Note: the PDK is modified. The flow below ran on IHP SG13G2 with a modified .lib file, in which the cells' delays, pin capacitances and power were randomly rescaled. The results are therefore not those of the original IHP SG13G2. The other PDK files (.lef, .gds, wire RC) are unchanged.

## src/rtl/mips_multicycle_core.sv

```systemverilog
// Multicycle MIPS-subset core: FETCH/DECODE/EXEC/MEM/WB over one word-addressed
// memory port with a req/ready handshake; stops in HALT on an unsupported encoding.
module mips_multicycle_core #(
  parameter int unsigned ADDR_W   = 10,
  parameter int unsigned RESET_PC = 0
) (
  input  logic              clk,
  input  logic              rst,
  output logic              mem_req,
  output logic              mem_we,
  output logic [ADDR_W-1:0] mem_addr,
  output logic [31:0]       mem_wdata,
  input  logic              mem_ready,
  input  logic [31:0]       mem_rdata,
  output logic              halted,
  output logic [31:0]       retired
);

  localparam int unsigned DATA_W = 32;
  localparam int unsigned REG_N  = 32;
  localparam int unsigned RIDX_W = 5;

  localparam logic [2:0] S_FETCH  = 3'd0;
  localparam logic [2:0] S_DECODE = 3'd1;
  localparam logic [2:0] S_EXEC   = 3'd2;
  localparam logic [2:0] S_MEM    = 3'd3;
  localparam logic [2:0] S_WB     = 3'd4;
  localparam logic [2:0] S_HALT   = 3'd5;

  localparam logic [5:0] OP_RTYPE = 6'h00;
  localparam logic [5:0] OP_J     = 6'h02;
  localparam logic [5:0] OP_BEQ   = 6'h04;
  localparam logic [5:0] OP_BNE   = 6'h05;
  localparam logic [5:0] OP_ADDI  = 6'h08;
  localparam logic [5:0] OP_LUI   = 6'h0F;
  localparam logic [5:0] OP_LW    = 6'h23;
  localparam logic [5:0] OP_SW    = 6'h2B;

  localparam logic [5:0] FN_SLL = 6'h00;
  localparam logic [5:0] FN_ADD = 6'h20;
  localparam logic [5:0] FN_SUB = 6'h22;
  localparam logic [5:0] FN_AND = 6'h24;
  localparam logic [5:0] FN_OR  = 6'h25;
  localparam logic [5:0] FN_SLT = 6'h2A;

  logic [2:0]        state, state_nxt;
  logic [ADDR_W-1:0] pc, pc_nxt;
  logic [DATA_W-1:0] ir, ir_nxt;
  logic [DATA_W-1:0] a, a_nxt;
  logic [DATA_W-1:0] b, b_nxt;
  logic [DATA_W-1:0] alu_out, alu_nxt;
  logic [DATA_W-1:0] mdr, mdr_nxt;
  logic [DATA_W-1:0] rf [REG_N];

  logic              rf_we;
  logic [RIDX_W-1:0] rf_waddr;
  logic [DATA_W-1:0] rf_wdata;
  logic              retire;

  logic [5:0]        op, funct;
  logic [RIDX_W-1:0] rs, rt, rd, shamt;
  logic [15:0]       imm;
  logic [DATA_W-1:0] simm;

  assign op    = ir[31:26];
  assign rs    = ir[25:21];
  assign rt    = ir[20:16];
  assign rd    = ir[15:11];
  assign shamt = ir[10:6];
  assign funct = ir[5:0];
  assign imm   = ir[15:0];
  assign simm  = {{16{imm[15]}}, imm};

  logic              rtype_ok, op_ok, br_taken;
  logic [DATA_W-1:0] r_result;

  // R-type ALU and funct legality
  always_comb begin
    r_result = '0;
    rtype_ok = 1'b1;
    case (funct)
      FN_ADD:  r_result = a + b;
      FN_SUB:  r_result = a - b;
      FN_AND:  r_result = a & b;
      FN_OR:   r_result = a | b;
      FN_SLT:  r_result = {{(DATA_W-1){1'b0}}, ($signed(a) < $signed(b))};
      FN_SLL:  r_result = b << shamt;
      default: rtype_ok = 1'b0;
    endcase
  end

  always_comb begin
    op_ok = 1'b0;
    case (op)
      OP_RTYPE: op_ok = rtype_ok;
      OP_ADDI, OP_LUI, OP_LW, OP_SW, OP_BEQ, OP_BNE, OP_J: op_ok = 1'b1;
      default:  op_ok = 1'b0;
    endcase
  end

  // BNE inverts the equality test
  assign br_taken = (a == b) ^ (op == OP_BNE);

  // Next-state and datapath updates
  always_comb begin
    state_nxt = state;
    pc_nxt    = pc;
    ir_nxt    = ir;
    a_nxt     = a;
    b_nxt     = b;
    alu_nxt   = alu_out;
    mdr_nxt   = mdr;
    rf_we     = 1'b0;
    rf_waddr  = '0;
    rf_wdata  = '0;
    retire    = 1'b0;
    case (state)
      S_FETCH: begin
        if (mem_ready) begin
          ir_nxt    = mem_rdata;
          pc_nxt    = pc + ADDR_W'(1);
          state_nxt = S_DECODE;
        end
      end
      S_DECODE: begin
        a_nxt     = rf[rs];
        b_nxt     = rf[rt];
        state_nxt = op_ok ? S_EXEC : S_HALT;
      end
      S_EXEC: begin
        state_nxt = S_WB;
        case (op)
          OP_RTYPE: alu_nxt = r_result;
          OP_ADDI:  alu_nxt = a + simm;
          OP_LUI:   alu_nxt = {imm, 16'h0};
          OP_LW, OP_SW: begin
            alu_nxt   = a + simm;
            state_nxt = S_MEM;
          end
          OP_BEQ, OP_BNE: begin
            if (br_taken) pc_nxt = pc + ADDR_W'(simm);
            state_nxt = S_FETCH;
            retire    = 1'b1;
          end
          OP_J: begin
            pc_nxt    = ir[ADDR_W-1:0];
            state_nxt = S_FETCH;
            retire    = 1'b1;
          end
          default: state_nxt = S_HALT;
        endcase
      end
      S_MEM: begin
        if (mem_ready) begin
          if (op == OP_SW) begin
            state_nxt = S_FETCH;
            retire    = 1'b1;
          end else begin
            mdr_nxt   = mem_rdata;
            state_nxt = S_WB;
          end
        end
      end
      S_WB: begin
        rf_waddr  = (op == OP_RTYPE) ? rd : rt;
        rf_wdata  = (op == OP_LW) ? mdr : alu_out;
        rf_we     = (rf_waddr != '0);
        state_nxt = S_FETCH;
        retire    = 1'b1;
      end
      S_HALT:  state_nxt = S_HALT;
      default: state_nxt = S_FETCH;
    endcase
  end

  // State, datapath and registered bus outputs (derived from next state)
  always_ff @(posedge clk) begin
    if (rst) begin
      state     <= S_FETCH;
      pc        <= ADDR_W'(RESET_PC);
      ir        <= '0;
      a         <= '0;
      b         <= '0;
      alu_out   <= '0;
      mdr       <= '0;
      for (int i = 0; i < REG_N; i++) rf[i] <= '0;
      retired   <= '0;
      halted    <= 1'b0;
      mem_req   <= 1'b1;
      mem_we    <= 1'b0;
      mem_addr  <= ADDR_W'(RESET_PC);
      mem_wdata <= '0;
    end else begin
      state     <= state_nxt;
      pc        <= pc_nxt;
      ir        <= ir_nxt;
      a         <= a_nxt;
      b         <= b_nxt;
      alu_out   <= alu_nxt;
      mdr       <= mdr_nxt;
      if (rf_we) rf[rf_waddr] <= rf_wdata;
      if (retire) retired <= retired + 32'd1;
      halted    <= (state_nxt == S_HALT);
      mem_req   <= (state_nxt == S_FETCH) || (state_nxt == S_MEM);
      mem_we    <= (state_nxt == S_MEM) && (op == OP_SW);
      mem_addr  <= (state_nxt == S_MEM) ? alu_nxt[ADDR_W+1:2] : pc_nxt;
      mem_wdata <= b_nxt;
    end
  end

endmodule

```

## config.mk

```make
export PLATFORM = ihp-sg13g2
export DESIGN_NAME = mips_multicycle_core
export DESIGN_NICKNAME = d
export VERILOG_FILES = /design/src/rtl/mips_multicycle_core.sv
export SDC_FILE = /design/constraint.sdc
export NUM_CORES = 2
export LEC_CHECK = 0
export ABC_AREA = 1
export BUFFER_PORTS_ARGS = -buffer_cell sg13g2_buf_2
export CAP_MARGIN = 20
export CORE_ASPECT_RATIO = 1.2
export CORE_UTILIZATION = 57
export DETAILED_ROUTE_END_ITERATION = 8
export GPL_ROUTABILITY_DRIVEN = 0
export HOLD_SLACK_MARGIN = 0.02
export LIB_FILES = /design/modified/sg13g2_stdcell_typ_1p20V_25C.lib
export PLACE_DENSITY = 0.77
export SLEW_MARGIN = 20
export SYNTH_ARGS = -nofsm -noshare
export SYNTH_HDL_FRONTEND = slang
export SYNTH_SLANG_ARGS = --single-unit
```

## constraint.sdc

```tcl
create_clock -name clk -period 3.05 [get_ports clk]
set_input_delay 0.305 -clock clk [delete_from_list [all_inputs] [get_ports clk]]
set_output_delay 0.305 -clock clk [all_outputs]
set_load 0.05 [all_outputs]
```

## ihp-sg13g2_excerpts/config.mk

```make
# From ihp-sg13g2/config.mk (excerpt)
# The design's config.mk overrides what is set with ?=.
export DONT_USE_CELLS += \
sg13g2_lgcp_1 \
sg13g2_sighold \
sg13g2_slgcp_1 \
sg13g2_dfrbp_2
export IO_PLACER_V ?= Metal2
export IO_PLACER_H ?= Metal3
export CORE_MARGIN ?= 17.5
export PLACE_DENSITY ?= 0.65
export MIN_ROUTING_LAYER    ?= Metal2
export MAX_ROUTING_LAYER    ?= Metal5
```

## ihp-sg13g2_excerpts/tech.lef

```lef
# From ihp-sg13g2/lef/sg13g2_tech.lef (excerpt)
LAYER Metal2
  TYPE ROUTING ;
  DIRECTION VERTICAL ;
  PITCH 0.48 ;
  WIDTH 0.20 ;
END Metal2
LAYER Metal3
  TYPE ROUTING ;
  DIRECTION HORIZONTAL ;
  PITCH 0.42 ;
  WIDTH 0.20 ;
END Metal3
LAYER Metal4
  TYPE ROUTING ;
  DIRECTION VERTICAL ;
  PITCH 0.48 ;
  WIDTH 0.20 ;
END Metal4
LAYER Metal5
  TYPE ROUTING ;
  DIRECTION HORIZONTAL ;
  PITCH 0.42 ;
  WIDTH 0.20 ;
END Metal5
# From ihp-sg13g2/lef/sg13g2_stdcell.lef (excerpt)
SITE CoreSite
  CLASS CORE ;
  SIZE 0.48 BY 3.78 ;
END CoreSite
```

## ihp-sg13g2_excerpts/setRC.tcl

```tcl
# From ihp-sg13g2/setRC.tcl (excerpt)
# kohm/um and pF/um, for estimates until the routed wires are extracted.
set_layer_rc -layer Metal2 -resistance 2.53519E-03 -capacitance 1.69121E-04
set_layer_rc -layer Metal3 -resistance 1.54329E-03 -capacitance 1.82832E-04
set_layer_rc -layer Metal4 -resistance 6.31424E-04 -capacitance 1.66454E-04
set_layer_rc -layer Metal5 -resistance 6.84051E-04 -capacitance 8.57431E-05
set_wire_rc -signal -resistance 2.07259E-03 -capacitance 1.73072E-04
set_wire_rc -clock -resistance 2.48603E-03 -capacitance 1.44812E-04
```

## ihp-sg13g2_excerpts/modified/cells.lib

```liberty
/* modified .lib: these are not the original PDK's values */
/* Excerpt of the modified library that the flow read. It holds, for a selection of cell families,
   the type with the most instances after synthesis. Some cells of the worst setup path after
   synthesis are included. Some of that path's arcs have their delay table, with only the index
   points near the path's slews and loads. Further tables are examples, with their first few index
   points only. Other cells, attributes and tables are omitted. */
/* /design/modified/sg13g2_stdcell_typ_1p20V_25C.lib (modified) */
library (sg13g2_stdcell_typ_1p20V_25C) {
  delay_model : table_lookup;
  capacitive_load_unit (1,pf);
  leakage_power_unit : "1pW";
  time_unit : "1ns";
  voltage_unit : "1V";
  nom_voltage : 1.2;
  power_lut_template (POWER_7x7ds1) {
    variable_1 : input_transition_time;
    variable_2 : total_output_net_capacitance;
  }
  lu_table_template (TIMING_DELAY_7x7ds1) {
    variable_1 : input_net_transition;
    variable_2 : total_output_net_capacitance;
  }
  power_lut_template (passive_POWER_7x1ds1) {
    variable_1 : input_transition_time;
  }
  cell (sg13g2_a21oi_1) {
    area : 9.072;
    cell_leakage_power : 59.528;
    pin (Y) {
      direction : "output";
      function : "!((A1*A2)+B1)";
      timing () {
        related_pin : "A1";
        timing_sense : negative_unate;
        timing_type : combinational;
        cell_rise (TIMING_DELAY_7x7ds1) {
          index_1 ("0.0186, 0.0966");
          index_2 ("0.001, 0.0234");
          values ( \
            "0.0656743, 0.250184", \
            "0.101707, 0.295627" \
          );
        }
      }
    }
    pin (A1) {
      direction : "input";
      capacitance : 0.00328517;
      rise_capacitance : 0.00325465;
      fall_capacitance : 0.00331569;
    }
    pin (A2) {
      direction : "input";
      capacitance : 0.00332394;
      rise_capacitance : 0.00337444;
      fall_capacitance : 0.00327344;
    }
    pin (B1) {
      direction : "input";
      capacitance : 0.00313734;
      rise_capacitance : 0.00321419;
      fall_capacitance : 0.00306049;
    }
  }
  cell (sg13g2_and3_1) {
    area : 12.7008;
    cell_leakage_power : 129.063;
    pin (X) {
      direction : "output";
      function : "(A*B*C)";
      timing () {
        related_pin : "A";
        timing_sense : positive_unate;
        timing_type : combinational;
        cell_rise (TIMING_DELAY_7x7ds1) {
          index_1 ("0.0186, 0.0966");
          index_2 ("0.001, 0.0234");
          values ( \
            "0.114174, 0.210195", \
            "0.154559, 0.251229" \
          );
        }
      }
    }
    pin (A) {
      direction : "input";
      capacitance : 0.00253572;
      rise_capacitance : 0.0025286;
      fall_capacitance : 0.00254283;
    }
    pin (B) {
      direction : "input";
      capacitance : 0.00251441;
      rise_capacitance : 0.00255653;
      fall_capacitance : 0.00247229;
    }
    pin (C) {
      direction : "input";
      capacitance : 0.00252248;
      rise_capacitance : 0.00257661;
      fall_capacitance : 0.00246835;
    }
  }
  cell (sg13g2_buf_1) {
    area : 7.2576;
    cell_leakage_power : 88.2536;
    pin (X) {
      direction : "output";
      function : "A";
    }
    pin (A) {
      direction : "input";
      capacitance : 0.00196915;
      rise_capacitance : 0.00199468;
      fall_capacitance : 0.00194362;
    }
  }
  cell (sg13g2_buf_4) {
    area : 14.5152;
    pin (X) {
      direction : "output";
      function : "A";
      timing () {
        related_pin : "A";
        timing_sense : positive_unate;
        timing_type : combinational;
        cell_fall (TIMING_DELAY_7x7ds1) {
          index_1 ("0.0186, 0.0966");
          index_2 ("0.001, 0.0936, 0.156");
          values ( \
            "0.0580735, 0.117781, 0.150715", \
            "0.0928559, 0.153501, 0.186581" \
          );
        }
      }
    }
    pin (A) {
      direction : "input";
      capacitance : 0.00322087;
      rise_capacitance : 0.0033575;
      fall_capacitance : 0.00308425;
    }
  }
  cell (sg13g2_dfrbpq_1) {
    area : 48.9888;
    cell_leakage_power : 403.308;
    pin (Q) {
      direction : "output";
      function : "IQ";
      timing () {
        related_pin : "CLK";
        timing_sense : non_unate;
        timing_type : rising_edge;
        cell_fall (TIMING_DELAY_7x7ds1) {
          index_1 ("0.0186, 0.0966");
          index_2 ("0.001, 0.0234, 0.039");
          values ( \
            "0.141942, 0.192389, 0.224233", \
            "0.176542, 0.227105, 0.259075" \
          );
        }
      }
    }
    pin (CLK) {
      direction : "input";
      capacitance : 0.00268659;
      rise_capacitance : 0.00288027;
      fall_capacitance : 0.00246063;
      internal_power () {
        rise_power (passive_POWER_7x1ds1) {
          index_1 ("0.0186, 0.0966");
          values ( \
            "0.0109363, 0.0105539" \
          );
        }
      }
    }
    pin (D) {
      direction : "input";
      capacitance : 0.00137703;
      rise_capacitance : 0.00136724;
      fall_capacitance : 0.00138683;
    }
    pin (RESET_B) {
      direction : "input";
      capacitance : 0.00493406;
      rise_capacitance : 0.00494369;
      fall_capacitance : 0.00492603;
    }
    ff (IQ,IQN) {
      clear : "RESET_B'";
      clocked_on : "CLK";
      next_state : "D";
    }
  }
  cell (sg13g2_inv_1) {
    area : 5.4432;
    cell_leakage_power : 35.2818;
    pin (Y) {
      direction : "output";
      function : "!(A)";
    }
    pin (A) {
      direction : "input";
      capacitance : 0.00346961;
      rise_capacitance : 0.00353223;
      fall_capacitance : 0.00340701;
    }
  }
  cell (sg13g2_inv_4) {
    area : 10.8864;
    pin (Y) {
      direction : "output";
      function : "!(A)";
      timing () {
        related_pin : "A";
        timing_sense : negative_unate;
        timing_type : combinational;
        cell_fall (TIMING_DELAY_7x7ds1) {
          index_1 ("0.0186, 0.0966");
          index_2 ("0.001, 0.0936");
          values ( \
            "0.0146381, 0.0649029", \
            "0.0287823, 0.105909" \
          );
        }
      }
    }
    pin (A) {
      direction : "input";
      capacitance : 0.0135775;
      rise_capacitance : 0.013821;
      fall_capacitance : 0.013334;
    }
  }
  cell (sg13g2_mux2_1) {
    area : 18.144;
    cell_leakage_power : 147.803;
    pin (X) {
      direction : "output";
      function : "(!S*A0)+(S*A1)";
      timing () {
        related_pin : "A0";
        timing_sense : positive_unate;
        timing_type : combinational;
        cell_rise (TIMING_DELAY_7x7ds1) {
          index_1 ("0.0186, 0.0966");
          index_2 ("0.001, 0.0234, 0.039");
          values ( \
            "0.0715415, 0.135491, 0.175688", \
            "0.103701, 0.167952, 0.208236" \
          );
        }
      }
    }
    pin (A0) {
      direction : "input";
      capacitance : 0.00283616;
      rise_capacitance : 0.00287947;
      fall_capacitance : 0.00279284;
    }
    pin (A1) {
      direction : "input";
      capacitance : 0.0029423;
      rise_capacitance : 0.00298544;
      fall_capacitance : 0.00289917;
    }
    pin (S) {
      direction : "input";
      capacitance : 0.00515132;
      rise_capacitance : 0.00519852;
      fall_capacitance : 0.00510411;
    }
  }
  cell (sg13g2_nand2_1) {
    area : 7.2576;
    cell_leakage_power : 73.9335;
    pin (Y) {
      direction : "output";
      function : "!(A*B)";
      internal_power () {
        related_pin : "B";
        rise_power (POWER_7x7ds1) {
          index_1 ("0.0186, 0.0966, 0.174");
          index_2 ("0.001, 0.0234, 0.039");
          values ( \
            "0.00304986, 0.00328054, 0.00324195", \
            "0.00281134, 0.0030677, 0.00307582", \
            "0.00299324, 0.00297128, 0.0030293" \
          );
        }
      }
    }
    pin (A) {
      direction : "input";
      capacitance : 0.0024819;
      rise_capacitance : 0.00251777;
      fall_capacitance : 0.00244603;
    }
    pin (B) {
      direction : "input";
      capacitance : 0.00256118;
      rise_capacitance : 0.00266259;
      fall_capacitance : 0.00245977;
    }
  }
  cell (sg13g2_nand2_2) {
    area : 10.8864;
    pin (Y) {
      direction : "output";
      function : "!(A*B)";
      timing () {
        related_pin : "A";
        timing_sense : negative_unate;
        timing_type : combinational;
        cell_fall (TIMING_DELAY_7x7ds1) {
          index_1 ("0.0186, 0.0966, 0.174");
          index_2 ("0.001, 0.0468");
          values ( \
            "0.0299797, 0.138766", \
            "0.0525573, 0.183476", \
            "0.0652962, 0.22231" \
          );
        }
      }
    }
    pin (A) {
      direction : "input";
      capacitance : 0.00480879;
      rise_capacitance : 0.00488843;
      fall_capacitance : 0.00472917;
    }
    pin (B) {
      direction : "input";
      capacitance : 0.00491329;
      rise_capacitance : 0.00511899;
      fall_capacitance : 0.0047076;
    }
  }
  cell (sg13g2_nor2_1) {
    area : 7.2576;
    cell_leakage_power : 73.8019;
    pin (Y) {
      direction : "output";
      function : "!(A+B)";
      timing () {
        related_pin : "B";
        timing_sense : negative_unate;
        timing_type : combinational;
        cell_fall (TIMING_DELAY_7x7ds1) {
          index_1 ("0.0186, 0.0966, 0.174");
          index_2 ("0.001, 0.0234");
          values ( \
            "0.0206224, 0.0693162", \
            "0.0406047, 0.112594", \
            "0.051271, 0.144908" \
          );
        }
      }
    }
    pin (A) {
      direction : "input";
      capacitance : 0.00334475;
      rise_capacitance : 0.0033134;
      fall_capacitance : 0.0033761;
    }
    pin (B) {
      direction : "input";
      capacitance : 0.00321097;
      rise_capacitance : 0.00329205;
      fall_capacitance : 0.00312987;
    }
  }
  cell (sg13g2_nor2_2) {
    area : 10.8864;
    pin (Y) {
      direction : "output";
      function : "!(A+B)";
      timing () {
        related_pin : "B";
        timing_sense : negative_unate;
        timing_type : combinational;
        cell_rise (TIMING_DELAY_7x7ds1) {
          index_1 ("0.0186, 0.0966");
          index_2 ("0.001, 0.0234, 0.039");
          values ( \
            "0.0291972, 0.0933582, 0.136276", \
            "0.0484898, 0.125247, 0.169129" \
          );
        }
      }
    }
    pin (A) {
      direction : "input";
      capacitance : 0.00638365;
      rise_capacitance : 0.00633336;
      fall_capacitance : 0.00643394;
    }
    pin (B) {
      direction : "input";
      capacitance : 0.00616475;
      rise_capacitance : 0.00632623;
      fall_capacitance : 0.00600326;
    }
  }
  cell (sg13g2_nor3_2) {
    area : 16.3296;
    pin (Y) {
      direction : "output";
      function : "!(A+B+C)";
      timing () {
        related_pin : "C";
        timing_sense : negative_unate;
        timing_type : combinational;
        cell_rise (TIMING_DELAY_7x7ds1) {
          index_1 ("0.0186, 0.0966");
          index_2 ("0.001, 0.0468, 0.078");
          values ( \
            "0.04352, 0.238314, 0.367313", \
            "0.0653558, 0.265869, 0.395542" \
          );
        }
      }
    }
    pin (A) {
      direction : "input";
      capacitance : 0.00633566;
      rise_capacitance : 0.0062633;
      fall_capacitance : 0.00640802;
    }
    pin (B) {
      direction : "input";
      capacitance : 0.00632698;
      rise_capacitance : 0.00632517;
      fall_capacitance : 0.00632878;
    }
    pin (C) {
      direction : "input";
      capacitance : 0.00612904;
      rise_capacitance : 0.00631747;
      fall_capacitance : 0.00594059;
    }
  }
  cell (sg13g2_o21ai_1) {
    area : 9.072;
    cell_leakage_power : 89.9144;
    pin (Y) {
      direction : "output";
      function : "!((A1+A2)*B1)";
      timing () {
        related_pin : "A1";
        timing_sense : negative_unate;
        timing_type : combinational;
        cell_rise (TIMING_DELAY_7x7ds1) {
          index_1 ("0.0186, 0.0966");
          index_2 ("0.001, 0.0234");
          values ( \
            "0.101599, 0.339913", \
            "0.144929, 0.389169" \
          );
        }
      }
      internal_power () {
        related_pin : "B1";
        rise_power (POWER_7x7ds1) {
          index_1 ("0.0186, 0.0966, 0.174");
          index_2 ("0.001, 0.0234, 0.039");
          values ( \
            "0.00255469, 0.00332939, 0.00331789", \
            "0.00232333, 0.00297335, 0.00303214", \
            "0.00254701, 0.00275514, 0.00296083" \
          );
        }
      }
    }
    pin (A1) {
      direction : "input";
      capacitance : 0.00320297;
      rise_capacitance : 0.00329097;
      fall_capacitance : 0.00311497;
    }
    pin (A2) {
      direction : "input";
      capacitance : 0.00317357;
      rise_capacitance : 0.00335116;
      fall_capacitance : 0.00299598;
    }
    pin (B1) {
      direction : "input";
      capacitance : 0.00304915;
      rise_capacitance : 0.00313464;
      fall_capacitance : 0.00296366;
    }
  }
  cell (sg13g2_or2_1) {
    area : 9.072;
    cell_leakage_power : 126.385;
    pin (X) {
      direction : "output";
      function : "(A+B)";
      timing () {
        related_pin : "A";
        timing_sense : positive_unate;
        timing_type : combinational;
        cell_rise (TIMING_DELAY_7x7ds1) {
          index_1 ("0.0186, 0.0966");
          index_2 ("0.001, 0.0234");
          values ( \
            "0.0834227, 0.181065", \
            "0.138425, 0.236841" \
          );
        }
      }
    }
    pin (A) {
      direction : "input";
      capacitance : 0.00207375;
      rise_capacitance : 0.00206581;
      fall_capacitance : 0.00208168;
    }
    pin (B) {
      direction : "input";
      capacitance : 0.00192958;
      rise_capacitance : 0.00197313;
      fall_capacitance : 0.00188603;
    }
  }
  cell (sg13g2_tiehi) {
    area : 7.2576;
    cell_leakage_power : 31.3557;
    pin (L_HI) {
      direction : "output";
      function : "1";
    }
  }
  cell (sg13g2_xnor2_1) {
    area : 14.5152;
    cell_leakage_power : 177.238;
    pin (Y) {
      direction : "output";
      function : "!(A^B)";
      timing () {
        related_pin : "A";
        timing_sense : non_unate;
        timing_type : combinational;
        cell_rise (TIMING_DELAY_7x7ds1) {
          index_1 ("0.0186, 0.0966");
          index_2 ("0.001, 0.0234");
          values ( \
            "0.0456927, 0.156589", \
            "0.0688278, 0.18361" \
          );
        }
      }
    }
    pin (A) {
      direction : "input";
      capacitance : 0.00601532;
      rise_capacitance : 0.00605083;
      fall_capacitance : 0.0059798;
    }
    pin (B) {
      direction : "input";
      capacitance : 0.00544449;
      rise_capacitance : 0.00546728;
      fall_capacitance : 0.0054217;
    }
  }
}
```

# results with the modified .lib
### Use of the excerpt's cells after synthesis

Cells by type
* o21ai_1: number 1772, area 16075.6 um2
* nand2_1: number 1771, area 12853.2 um2
* dfrbpq_1: number 1210, area 59276.4 um2
* inv_1: number 1147, area 6243.4 um2
* buf_1: number 970, area 7039.9 um2
* a21oi_1: number 738, area 6695.1 um2
* nor2_1: number 609, area 4419.9 um2
* xnor2_1: number 27, area 391.9 um2
* nand2_2: number 21, area 228.6 um2
* mux2_1: number 16, area 290.3 um2
* and3_1: number 7, area 88.9 um2
* buf_4: number 6, area 87.1 um2
* nor2_2: number 5, area 54.4 um2
* or2_1: number 4, area 36.3 um2
* nor3_2: number 3, area 49.0 um2
* inv_4: number 2, area 21.8 um2
* tiehi: number 1, area 7.3 um2
* types not in the excerpt (18): number 1759, area 19017.8 um2
* total: number 10068, area 132876.9 um2

### Cell delays on the worst setup path before layout

No wires, ideal clock.

* path type: register to register
* launch clock arrival: 0.0000 ns

Arcs
* dfrbpq_1: timing arc CLK to Q, edge in and out rise to fall, slew at the input 0.0000 ns, load capacitance 0.0031 pF, arc delay 0.1384 ns, output arrival 0.1384 ns
* buf_4: timing arc A to X, edge in and out fall to fall, slew at the input 0.0188 ns, load capacitance 0.0161 pF, arc delay 0.0679 ns, output arrival 0.2063 ns
* nor2_2: timing arc B to Y, edge in and out fall to rise, slew at the input 0.0255 ns, load capacitance 0.0076 pF, arc delay 0.0500 ns, output arrival 0.2563 ns
* nand2_2: timing arc A to Y, edge in and out rise to fall, slew at the input 0.0481 ns, load capacitance 0.0153 pF, arc delay 0.0752 ns, output arrival 0.3314 ns
* nor3_2: timing arc C to Y, edge in and out fall to rise, slew at the input 0.0663 ns, load capacitance 0.0076 pF, arc delay 0.0854 ns, output arrival 0.4168 ns
* buf_8: timing arc A to X, edge in and out rise to rise, slew at the input 0.0848 ns, load capacitance 0.0306 pF, arc delay 0.0927 ns, output arrival 0.5095 ns
* inv_4: timing arc A to Y, edge in and out rise to fall, slew at the input 0.0293 ns, load capacitance 0.0202 pF, arc delay 0.0277 ns, output arrival 0.5373 ns
* nand2_2: timing arc B to Y, edge in and out fall to rise, slew at the input 0.0210 ns, load capacitance 0.0117 pF, arc delay 0.0442 ns, output arrival 0.5814 ns
* nand2_2: timing arc A to Y, edge in and out rise to fall, slew at the input 0.0403 ns, load capacitance 0.0047 pF, arc delay 0.0456 ns, output arrival 0.6270 ns
* nand2_2: timing arc B to Y, edge in and out fall to rise, slew at the input 0.0410 ns, load capacitance 0.0171 pF, arc delay 0.0611 ns, output arrival 0.6881 ns
* inv_4: timing arc A to Y, edge in and out rise to fall, slew at the input 0.0595 ns, load capacitance 0.0127 pF, arc delay 0.0302 ns, output arrival 0.7183 ns
* nor2b_2: timing arc A to Y, edge in and out fall to rise, slew at the input 0.0205 ns, load capacitance 0.0114 pF, arc delay 0.0587 ns, output arrival 0.7770 ns
* (+16 left out)
* nand2_2: timing arc A to Y, edge in and out rise to fall, slew at the input 0.1507 ns, load capacitance 0.0094 pF, arc delay 0.0888 ns, output arrival 2.1670 ns
* nor2_2: timing arc B to Y, edge in and out fall to rise, slew at the input 0.0698 ns, load capacitance 0.0115 pF, arc delay 0.0758 ns, output arrival 2.2428 ns
* nand2_2: timing arc A to Y, edge in and out rise to fall, slew at the input 0.0683 ns, load capacitance 0.0095 pF, arc delay 0.0671 ns, output arrival 2.3098 ns
* nor2b_2: timing arc A to Y, edge in and out fall to rise, slew at the input 0.0704 ns, load capacitance 0.0115 pF, arc delay 0.0732 ns, output arrival 2.3830 ns
* nand2_2: timing arc A to Y, edge in and out rise to fall, slew at the input 0.0688 ns, load capacitance 0.0095 pF, arc delay 0.0673 ns, output arrival 2.4503 ns
* nor2b_2: timing arc A to Y, edge in and out fall to rise, slew at the input 0.0700 ns, load capacitance 0.0115 pF, arc delay 0.0731 ns, output arrival 2.5234 ns
* nand2_2: timing arc A to Y, edge in and out rise to fall, slew at the input 0.0688 ns, load capacitance 0.0095 pF, arc delay 0.0673 ns, output arrival 2.5906 ns
* nor2b_2: timing arc A to Y, edge in and out fall to rise, slew at the input 0.0699 ns, load capacitance 0.0115 pF, arc delay 0.0730 ns, output arrival 2.6636 ns
* nand2_2: timing arc A to Y, edge in and out rise to fall, slew at the input 0.0687 ns, load capacitance 0.0099 pF, arc delay 0.0683 ns, output arrival 2.7320 ns
* inv_2: timing arc A to Y, edge in and out fall to rise, slew at the input 0.0712 ns, load capacitance 0.0066 pF, arc delay 0.0349 ns, output arrival 2.7669 ns
* nor2_1: timing arc B to Y, edge in and out rise to fall, slew at the input 0.0276 ns, load capacitance 0.0059 pF, arc delay 0.0343 ns, output arrival 2.8012 ns
* nor3_2: timing arc C to Y, edge in and out fall to rise, slew at the input 0.0616 ns, load capacitance 0.0014 pF, arc delay 0.0572 ns, output arrival 2.8583 ns

* arrival time: 2.8583 ns
* data required time: 2.9347 ns
* slack: 0.0764 ns

# results with the modified .lib
==> metrics.csv <==
stage,metric,value,unit
clock_network,clkSlewWorstSetupHoldPaths,0.02,ns
placement,post-dp-hpwl,353000,µm
clock_network,cts_tree,done,
sta,slew_violations,0,
synth,synth_compound_area_frac,0.236,
power,finalPower,0.0654,W
final_layout,fill_cells,11430,
sta,drv_fanout,1,
synth,synthFlopType,dfrbpq_1,
drt,ant_nets,0,
sta,setup_ws,-0.187,ns
sta,setup_viol,6,
floorplanning,die_h,564,µm
synth,yosysSeqAreaShare,0.446,
synth,synth_top_area_share,0.446,
sta,fin_crit_sh,1.06,
sta,max_freq,309,MHz
synth,syn_area,133000,µm²
critical_path,worst-path-max-fanout,5,
clock_network,clock-sinks,1210,
final_layout,drive_gt1_frac,0.0597,
floorplanning,fp.dieArea,268000,µm²
run,cap_violations,0,
critical_path,crit_arrival,3.52,ns
synth,synth_cell_type_count,35,
sta,fin_hold_ws,0.194,ns
global_route,track_usage,0.207,
power,power.density,415,nW/µm²
synth,yosys-mux-area-fraction,0.00218,
synth,synth_comb_area_leader,compound AO/OA/AOI/OAI gates,
critical_path,crit_path_end_kind,flop,
global_route,grt_pass1_vias,76788,
sta,fin_tns_setup,-0.652,ns
drt,vias,85809,
critical_path,max_stage_delay,0.21,ns
critical_path,crit_path_frequent_cell,nand2_2,
final_layout,syn2layout_area_growth,18.7,%
floorplanning,pin_count,112,
final_layout,multi_input_area,60600,µm²
final_layout,antenna_cells,0,
clock_network,cts-buffers-inserted,201,
drt,wl,449000,µm
critical_path,crit_buf_inv,5,
status,status,finished with violations,
synth,synthTopCellsByArea,"dfrbpq_1, o21ai_1, nand2_1",
critical_path,cp_top_family,simple AND/OR/NAND/NOR gates,
status,failed_checks,"max-fanout violations, negative setup slack",
critical_path,cp_slowest_cell,dfrbpq_1,
clock_network,cts_buffer_depth,4,
power,peakVddDrop,28.7,mV
sta,worstMarginPinSlew,0.705,ns
drt,routedWlPerCell,36.8,µm
global_route,grt_pass1_wl,631000,µm
critical_path,cp.required,3.33,ns
synth,yosys.area.top_type,dfrbpq_1,
critical_path,path_class,flop to flop,
synth,yosysWarnings,1,
drt,drtPass1Iterations,6,
power,leakagePower,3340,nW
critical_path,critPathLaunchType,flop,
sta,rsz0062_at_grt,true,
final_layout,layout.nets,12247,
sta,finalHoldViolations,0,
clock_network,clk_latency,0.41,ns
sta,period_minus_slack,3.24,ns
clock_network,cts_root_buffer,buf_16,
floorplanning,taps,0,
sta,max_slew_margin,0.719,
placement,io_buffers,111,
synth,yosys_register_bits,1210,
synth,synthSimpleGateAreaFrac,0.209,
floorplanning,fp.dieW,476,µm
synth,synth_xor_area_frac,0.00513,
drt,drtIter0Drc,10922,
drt,vias_per_cell,7.02,
floorplanning,core.rowCount,139,
floorplanning,initial_utilization,0.575,
global_route,antenna_found_initial,2,
floorplanning,core_area,231000,µm²
hold_path,hold_path.class,primary input to flop,
synth,syn_inst,10068,
global_route,grt_start_max_net_pins,17,
synth,syn_avg_cell_area,13.2,µm²
clock_network,h-tree-depth,5,
sta,finClkSkew,0.0431,ns
final_layout,regArea,59300,µm²
global_route,gr-total-overflow,0,
drt,drc,0,
[worst register-to-register path: cells and delay by family (launching register included)]
| family | cells | stage delay (ns) |
|---|---|---|
| flip-flops | 1 | 0.21 |
| AND/OR/NAND/NOR | 31 | 2.47 |
| buffers and inverters | 5 | 0.36 |
| AO/OA/AOI/OAI | 1 | 0.10 |
[kinds of logic after synthesis]
family	Yosys count
flip-flops	1210
multiplexers	16
XOR/XNOR	47
buffers and inverters	2141
AO/OA/AOI/OAI	3153
other	1
AND/OR/NAND/NOR	3500
[where the power goes]
part | switching, W | internal, W | total, W
registers | 0.000680 | 0.0221 | 0.0228
clock network | 0.00490 | 0.0154 | 0.0203
logic | 0.0139 | 0.00840 | 0.0223
total | 0.0194 | 0.0460 | 0.0654
[registers in the layout, indices dropped and copies added (netlist names)]
name / flops
ir: 32
mem_addr: 10
mem_req: 1
mdr: 32
rf: 992
retired: 32
alu_out: 32
pc: 10
b: 32
mem_we: 1
halted: 1
a: 32
state: 3
[cells in the final DEF (no fill, tap or decap), types with 16 or more instances in the layout]
master	instances
mux2_1	16
nor2_2	21
nand2b_1	80
nand3b_1	16
xor2_1	20
nor2b_1	126
a21o_1	105
nand3_1	584
nor3_1	195
nand2_2	113
nand4_1	22
a21oi_1	728
xnor2_1	27
nand2_1	1679
a22oi_1	163
inv_1	1137
o21ai_1	1772
buf_2	309
nor3_2	20
buf_16	210
buf_1	1405
dfrbpq_1	1202
nor2_1	593
tiehi	1210
a221oi_1	375
[cells in the mapped netlist (all sizes together), types with 20 or more instances]
cell    number
a21o       105
a21oi      738
a221oi     375
a22oi      163
buf        989
dfrbpq    1210
inv       1152
nand2     1792
nand2b      80
nand3      584
nand4       22
nor2       614
nor2b      141
nor3       215
o21ai     1772
xnor2       27
xor2        20
[layer usage]
metal   up-vias  GRT usage  share of wire  routed length (µm)
Metal1    37685          -              -                   -
Metal2    39079      0.473           0.40              178000
Metal3     8485      0.307           0.41              183000
Metal4      560     0.0616           0.18               80500
Metal5        -    0.00686          0.017                7760
[path summary, 6_finish.rpt]
path,slack [ns],from,cells past startpoint,endpoint
hold / removal,0.19,mem_rdata[21],3,mdr[21]$_SDFFE_PP0P_
hold reg to reg,0.29,mdr[1]$_SDFFE_PP0P_,2,mdr[1]$_SDFFE_PP0P_
setup reg to reg,-0.19,state[0]$_SDFF_PP0_,37,retired[30]$_SDFFE_PP0P_
setup / recovery,-0.19,state[0]$_SDFF_PP0_,37,retired[30]$_SDFFE_PP0P_
[layout make-up]
class | count | area share
tie | 1210 | 0.0557
clock buffer | 210 | 0.0604
multi-input combinational | 6716 | 0.384
inverter | 1152 | 0.0400
sequential | 1210 | 0.376
timing repair buffer | 1721 | 0.0834
[repair_timing]
item / CTS / global route
setup endpoints to repair: 8 / 477
pin swaps: 10 / 53
hold buffers: 0 / 2
cloned: 0 / 0
endpoints found under the hold margin: 0 / 2
setup buffers: 83 / 106
gates resized for setup: 12 / 177
[through the flow]
step / instance area, µm² / setup WS, ns / utilization / std cells
after floorplan: 142000 / 0.0764 / - / 11277
after global placement: 146000 / -0.0514 / 0.633 / 11865
after detailed placement: 146000 / -0.201 / 0.633 / 11865
after CTS: 156000 / -0.0720 / 0.677 / 12158
after global routing: 158000 / -0.397 / 0.682 / 12219
final: 158000 / -0.187 / 0.682 / 12219
Power figures use the tool's default switching activity.
